--- config.mk ---
export PLATFORM = asap7
export DESIGN_NAME = hex_scan_ctrl
export DESIGN_NICKNAME = d
export VERILOG_FILES = /design/src/rtl/hex_scan_ctrl.sv
export SDC_FILE = /design/constraint.sdc
export NUM_CORES = 1
export LEC_CHECK = 0
export BUFFER_PORTS_ARGS = -buffer_cell BUFx2_ASAP7_75t_R
export CORE_ASPECT_RATIO = 0.8
export CORE_MARGIN = 1
export CORE_UTILIZATION = 29
export CORNER = TC
export CTS_CLUSTER_DIAMETER = 10
export DETAILED_ROUTE_END_ITERATION = 6
export GPL_ROUTABILITY_DRIVEN = 0
export PLACE_DENSITY = 0.45
export SYNTH_ARGS = -nofsm -noshare
export SYNTH_HDL_FRONTEND = slang
export SYNTH_SLANG_ARGS = --single-unit
--- constraint.sdc ---
# times in ps, capacitances in fF
create_clock -name clk_i -period 790 [get_ports clk_i]
set_input_delay 79 -clock clk_i [delete_from_list [all_inputs] [get_ports clk_i]]
set_output_delay 79 -clock clk_i [all_outputs]
set_load 0.5 [all_outputs]
--- src/rtl/hex_scan_ctrl.sv ---
// hex_scan_ctrl: eight-digit multiplexed hex display scanner.
// Writes land in a shadow register and are promoted to the displayed (active) registers only at
// a frame boundary, so a frame never shows a mix of old and new contents.
// Optional feature: define HEX_SCAN_LZB_EN to enable leading-zero blanking.
module hex_scan_ctrl #(
  parameter int unsigned DIV = 50000
) (
  input  logic        clk_i,
  input  logic        rst_i,
  input  logic        we_i,
  input  logic [31:0] data_i,
  input  logic [7:0]  mask_i,
  output logic [7:0]  an_o,
  output logic [6:0]  seg_o,
  output logic        pending_o,
  output logic        frame_o
);

  localparam logic [15:0] CntMax = 16'(DIV - 1);

  // Prescaler and scan position
  logic [15:0] cnt_q, cnt_d;
  logic [2:0]  idx_q, idx_d;
  logic        tick;
  logic        boundary;

  // Double-buffered display contents
  logic [31:0] shadow_data_q, shadow_data_d;
  logic [7:0]  shadow_mask_q, shadow_mask_d;
  logic [31:0] active_data_q, active_data_d;
  logic [7:0]  active_mask_q, active_mask_d;
  logic        pending_q, pending_d;
  logic        frame_q, frame_d;

  // Digit decode
  logic [31:0] shifted_data;
  logic [3:0]  nibble;
  logic [6:0]  hex_seg;
  logic        shown;

  assign tick     = (cnt_q == CntMax);
  assign boundary = tick && (idx_q == 3'd7);

  // Prescaler wraps at DIV-1; the digit index advances on each tick.
  always_comb begin
    cnt_d = cnt_q + 16'd1;
    idx_d = idx_q;
    if (tick) begin
      cnt_d = 16'd0;
      idx_d = idx_q + 3'd1;
    end
  end

  // Shadow capture, promotion at the frame boundary and frame pulse.
  always_comb begin
    shadow_data_d = shadow_data_q;
    shadow_mask_d = shadow_mask_q;
    active_data_d = active_data_q;
    active_mask_d = active_mask_q;
    pending_d     = pending_q;
    frame_d       = boundary;

    // Promotion uses the pre-write shadow, so a write on the boundary cycle stays pending.
    if (boundary && pending_q) begin
      active_data_d = shadow_data_q;
      active_mask_d = shadow_mask_q;
      pending_d     = 1'b0;
    end

    if (we_i) begin
      shadow_data_d = data_i;
      shadow_mask_d = mask_i;
      pending_d     = 1'b1;
    end
  end

  // State registers with asynchronous active-high reset.
  always_ff @(posedge clk_i or posedge rst_i) begin
    if (rst_i) begin
      cnt_q         <= 16'd0;
      idx_q         <= 3'd0;
      shadow_data_q <= 32'd0;
      shadow_mask_q <= 8'h00;
      active_data_q <= 32'd0;
      active_mask_q <= 8'h00;
      pending_q     <= 1'b0;
      frame_q       <= 1'b0;
    end else begin
      cnt_q         <= cnt_d;
      idx_q         <= idx_d;
      shadow_data_q <= shadow_data_d;
      shadow_mask_q <= shadow_mask_d;
      active_data_q <= active_data_d;
      active_mask_q <= active_mask_d;
      pending_q     <= pending_d;
      frame_q       <= frame_d;
    end
  end

  assign pending_o = pending_q;
  assign frame_o   = frame_q;

  // Select the nibble for the digit currently being scanned.
  assign shifted_data = active_data_q >> {idx_q, 2'b00};
  assign nibble       = shifted_data[3:0];

  // Hex to active-low seven-segment pattern, bit0 = a ... bit6 = g.
  always_comb begin
    hex_seg = 7'h7F;
    case (nibble)
      4'h0: hex_seg = 7'h40;
      4'h1: hex_seg = 7'h79;
      4'h2: hex_seg = 7'h24;
      4'h3: hex_seg = 7'h30;
      4'h4: hex_seg = 7'h19;
      4'h5: hex_seg = 7'h12;
      4'h6: hex_seg = 7'h02;
      4'h7: hex_seg = 7'h78;
      4'h8: hex_seg = 7'h00;
      4'h9: hex_seg = 7'h10;
      4'hA: hex_seg = 7'h08;
      4'hB: hex_seg = 7'h03;
      4'hC: hex_seg = 7'h46;
      4'hD: hex_seg = 7'h21;
      4'hE: hex_seg = 7'h06;
      4'hF: hex_seg = 7'h0E;
      default: hex_seg = 7'h7F;
    endcase
  end

`ifdef HEX_SCAN_LZB_EN
  // upper_nz[k] is set when any active nibble k..7 is non-zero.
  logic [7:0] upper_nz;

  // Leading-zero detection, accumulated from the most significant nibble down.
  always_comb begin
    upper_nz    = 8'h00;
    upper_nz[7] = |active_data_q[31:28];
    for (int k = 6; k >= 0; k--) begin
      upper_nz[k] = upper_nz[k+1] | (|active_data_q[4*k +: 4]);
    end
  end

  // Digit 0 always follows the mask so a zero value still shows a single 0.
  assign shown = active_mask_q[idx_q] && ((idx_q == 3'd0) || upper_nz[idx_q]);
`else
  assign shown = active_mask_q[idx_q];
`endif

  // Drive the selected anode low and its segments, or blank everything.
  always_comb begin
    an_o  = 8'hFF;
    seg_o = 7'h7F;
    if (shown) begin
      an_o  = ~(8'b1 << idx_q);
      seg_o = hex_seg;
    end
  end

endmodule

# Yosys cells after proc, flatten, opt, wreduce, memory -nomap -nowiden
# Memories as Yosys holds them, arrays and structs flattened.
# Index checks and enable logic that the tools add are counted.
# word_totals
elab_cells	27
output_inout_bits	17
mem_count	1
inputBits	43
rom_bits	112
reg_bits	101
# mem_list
memory	depth	width	read_ports	rd_ports_with_merged_regs	wr	line	text
(name not given)	16	7	1	0	0	110	case (nibble)
# op_classes
n_shift	2
add_sub_neg	2
n_eq_ne	2
order_cmp	1
n_mux	7
n_bitwise	1
n_reduce_logical	3
# op_table
op	n
32-bit by 5-bit >> shifter with 4-bit output	1
16-bit by 1-bit adder with 16-bit output (second input constant)	1
16-bit equality test (second input constant)	1
16-bit 2-to-1 mux	1
8-bit 2-to-1 mux	1
8-bit NOT	1
1-bit by 3-bit << shifter with 8-bit output (first input constant)	1
7-bit 2-to-1 mux	1
3-bit by 4-bit < comparator with 1-bit output (second input constant)	1
3-bit by 1-bit adder with 3-bit output (second input constant)	1
1-bit binary-select mux with 3-bit select	1
3-bit equality test (second input constant)	1
1-bit 2-to-1 mux	3
1-bit logical AND	2
2-bit nonzero test	1

# Depth between registers and ports, before layout
# depth
depth_word	5
mapped_depth	9
ltp_nobuf	7

# Worst setup path after synthesis
# Ideal clock, no wire load.
# synth_path
path_type	reg2out
startpoint	register idx_q[1]
endpoint	output port seg_o[5]
arrival_ps	304.5
path_stages_with_launch	9
setup_slack_ps	406.5
path_buffers	2
required_time_ps	711.0
path_cell_list	DFFASRHQNx1 > INVx1 > BUFx2 > BUFx2 > AO21x1 > NAND2x1 > AND3x1 > MAJx2 > AO221x1
# synth_via
elab_chain_len	3
elab_cells_between_ends	5
# synth_lines
item	line	text
from (decl)	23	logic [2:0] idx_q, idx_d;
from (signal assigned)	90	idx_q <= idx_d;
32-bit by 5-bit >> shifter with 4-bit output or 1-bit binary-select mux with 3-bit select (tied branches)	104, 147	
memory 16 x 7 bit or 1-bit 2-to-1 mux (tied branches)	-	
7-bit 2-to-1 mux *	154	if (shown) begin
to (decl)	14	output logic [6:0] seg_o,
# Mark *: on every way between the ends. The rest lies on a longest branch, timed or not. The select of a mux whose other input is x is not followed.

# Worst setup path in the final report
# Ends and elaborated chain as after synthesis.

==> results.py <==
metrics = {
    "outcome": {
        "status": "completed",
    },
    "cells_and_area": {
        "area_growth_pct": 17.0,
        "design_area_um2": 84.0,
        "drive_gt1_frac": 0.366,
        "fin_cells": 703,
        "nets": 639,
        "fin_util": 0.348,
        "diodes": 0,
    },
    "worst_setup_path": {
        "cp.depth": 8,
        "cp_slowest_cell": "DFFASRHQNx1",
        "critPathKind": "reg -> out",
        "cp-startpoint": "idx_q[1]",
        "endpoint_kind": "output pin",
        "critical_path_arrival_ps": 567,
        "crit_family": "compound AO/OA/AOI/OAI gates",
        "cp_common_cell": "INVx1",
        "crit_chain": "INVx1 -> AO21x1 -> AO22x1 -> AOI211x1 -> INVx1 -> MAJx2 -> AO221x1 -> BUFx2",
        "setup.worst_path.end": "seg_o[5]",
        "reg2reg_from": "cnt_q[0]",
        "reg2reg_slack_ps": 345,
        "required_ps": 711,
        "worstPathMaxFanout": 26,
        "worstReg2RegEnd": "active_mask_q[7]",
        "worst_setup_path_start_kind": "flop",
        "worst_path_largest_cell_delay_ps": 132,
        "critical_path_buf_inv_count": 3,
        "r2r_cells": 7,
    },
    "power": {
        "p_switching_mw": 0.0719,
        "sequentialPowerShare": 0.508,
        "ir_drop_mv": 0.758,
        "power_report.internal_total_mw": 0.149,
        "power_density_nw_per_um2": 2630,
        "switching_share": 0.325,
        "total_power_mw": 0.221,
        "clkPwrFrac": 0.394,
        "power_frac_comb": 0.098,
        "p_leak_nw": 61.7,
    },
    "floorplanning": {
        "start_util": 0.297,
        "core_area_um2": 242,
        "num_io_pins": 60,
        "die_y_um": 16.1,
        "num_rows": 51,
        "die_x_um": 19.6,
        "dieArea_um2": 315,
    },
    "logic_synthesis": {
        "synth.distinct_cells": 28,
        "ys_ff_latch": 101,
        "synth_seq_area_share": 0.533,
        "yosysWarningCount": 1,
        "netlist_instances": 447,
        "syn_area_um2": 71.8,
        "postSynthAreaPerCell_um2": 0.161,
    },
    "global_route": {
        "grt_overflow": 0,
        "grt_pass1_vias": 4348,
        "grt_pass1_wl_um": 2320,
        "grtUsageTotal": 0.0574,
        "grt_max_degree": 67,
    },
    "detailed_routing": {
        "wl_m2_um": 655,
        "m4_length_um": 82,
        "drt-pass1-iter-count": 3,
        "totalWireLength_um": 1410,
        "antenna_left": 0,
        "via_count": 4497,
        "wl_per_cell_um": 2.01,
        "wl_m3_um": 631,
        "drt-initial-drc-count": 88,
        "drcViolationCount": 0,
        "via_per_inst": 6.40,
    },
    "clock_network": {
        "cts_buffers": 9,
        "cts_resized": 0,
        "htree_levels": 3,
        "cts_root_buffer": "BUFx4",
        "cts_setup_buffers": 0,
        "clkLatencyLatePin_ps": 68,
        "clockBufferDepth": 2,
        "hold_buffers": 0,
        "clkTransAtPathRegs_ps": 32,
        "cts.sinks": 101,
        "tritoncts": "done",
    },
    "timing": {
        "fin_crit_sh": 0.818,
        "worst_pin_slew_ps": 249,
        "finalHoldViolCount": 0,
        "slew_headroom": 0.222,
        "rsz0062_at_grt": "no",
        "clock_skew_ps": 5.51,
        "fin_tns_setup_ps": 0,
        "whs_ps": 27.0,
        "slew_viol_final": 0,
        "fin_crit_ps": 646,
        "finalWorstSetupSlack_ps": 144,
        "fmax_ghz": 1.55,
        "final-setup-viol-count": 0,
    },
    "place": {
        "place_area_um2": 82.0,
        "dp_hpwl_um": 1000,
        "pre_cts_ws_ps": 224,
        "dp.cells": 687,
        "portBuffers": 59,
    },
    "flow_run": {
        "cap_violations": 0,
    },
    "hold_path": {
        "hp-class": "in -> reg",
    },
}
cells by family after synthesis:
logic type	after synthesis	synth area share
AO/OA/AOI/OAI	124	0.190
other	1	0.000609
AND/OR/NAND/NOR	171	0.215
buffers and inverters	37	0.0327
XOR/XNOR	12	0.0268
adder cells (fa/ha/maj)	1	0.00183
flip-flops	101	0.533
how the worst min path moves through the flow:
stage | from | to | slack (ps) | depth (start not counted)
finish | mask_i[5] | shadow_mask_q[5] | 27 | 2
global route | mask_i[5] | shadow_mask_q[5] | 18 | 2
CTS | mask_i[5] | shadow_mask_q[5] | 23 | 2
detailed placement | shadow_data_q[6] | active_data_q[6] | 58 | 1
global placement | cnt_q[0] | cnt_q[0] | 57 | 0
floorplan | cnt_q[0] | cnt_q[0] | 55 | 0
Yosys cell counts, drive strengths merged:
master     number  area (µm²)
AND2           70        6.12
AND3            9       0.787
AND4            6       0.612
AO21           20        1.75
AO22            2       0.262
AO221           5       0.729
AO32            1       0.117
AOI21          40        4.67
AOI211          3       0.525
AOI22           1       0.146
BUF            25        1.82
DFFASRHQN     101        38.3
INV            12       0.525
MAJ             1       0.131
NAND2          47        4.11
NAND3           1       0.160
NOR2            4       0.350
NOR3            2       0.321
OA21           42        4.29
OA211           4       0.467
OAI21           6       0.700
OR2            10       0.875
OR3            14        1.22
OR4             5       0.510
OR5             3       0.350
TIEHI           1      0.0437
XNOR2           5       0.802
XOR2            7        1.12
cell type report:
cell class / instances / area (µm²)
Clock buffer: 11 / 1.27
Clock inverter: 5 / 0.714
Fill cell: 1189 / 158
Inverter: 12 / 0.569
Multi-Input combinational cell: 308 / 31.1
Sequential cell: 101 / 38.3
Tap cell: 102 / 2.97
Tie cell: 101 / 4.42
Timing Repair Buffer: 63 / 4.65
cells in the final DEF, fill, tap and decap left out, types with 2 or more instances in the layout:
cell type	netlist	routed
BUFx2	25	59
BUFx3	0	4
AO22x1	2	2
AO221x1	5	5
INVx4	0	2
OR5x1	3	3
INVx1	12	10
OR4x1	5	5
OR3x1	14	14
DFFASRHQNx1	101	101
OR2x2	10	10
NOR2x1	4	4
BUFx8	0	2
AO21x1	20	20
AOI211x1	3	3
XNOR2x2	5	5
AND3x1	9	9
BUFx4	0	9
XOR2x2	7	7
NOR3x1	2	2
AOI21x1	40	40
OA21x2	42	42
TIEHIx1	1	101
OA211x2	4	4
AND4x1	6	6
OAI21x1	6	6
NAND2x1	47	47
AND2x2	70	70
routing by layer:
metal | track usage | share of wire
M2 | 0.144 | 0.46
M3 | 0.103 | 0.45
M4 | 0.0195 | 0.058
M5 | 0.0164 | 0.029
M6 | 0 | 0
M7 | 0 | 0
worst register-to-register path, stage delays in order (launching register included):
cell         delay (ps)
DFFASRHQNx1          82
OR3x1                45
OR2x2                32
OR3x1                59
OR3x1                47
NOR3x1               66
BUFx3                81
AOI21x1              28
sequential cells by signal (all words and copies together), names as in the netlist:
name	count
active_data_q	32
active_mask_q	8
cnt_q	16
frame_o	1
idx_q	3
pending_o	1
shadow_data_q	32
shadow_mask_q	8
power by group through the flow:
stage / logic (mW) / clock network [mW] / registers [mW]
after global placement: 0.0215 / 0 / 0.116
after floorplan: 0.0166 / 0 / 0.115
final: 0.0216 / 0.0872 / 0.112
after CTS: 0.0217 / 0.0903 / 0.112
after global routing: 0.0233 / 0.0949 / 0.113
after detailed placement: 0.0217 / 0 / 0.116
Power figures use the tool's default switching activity.
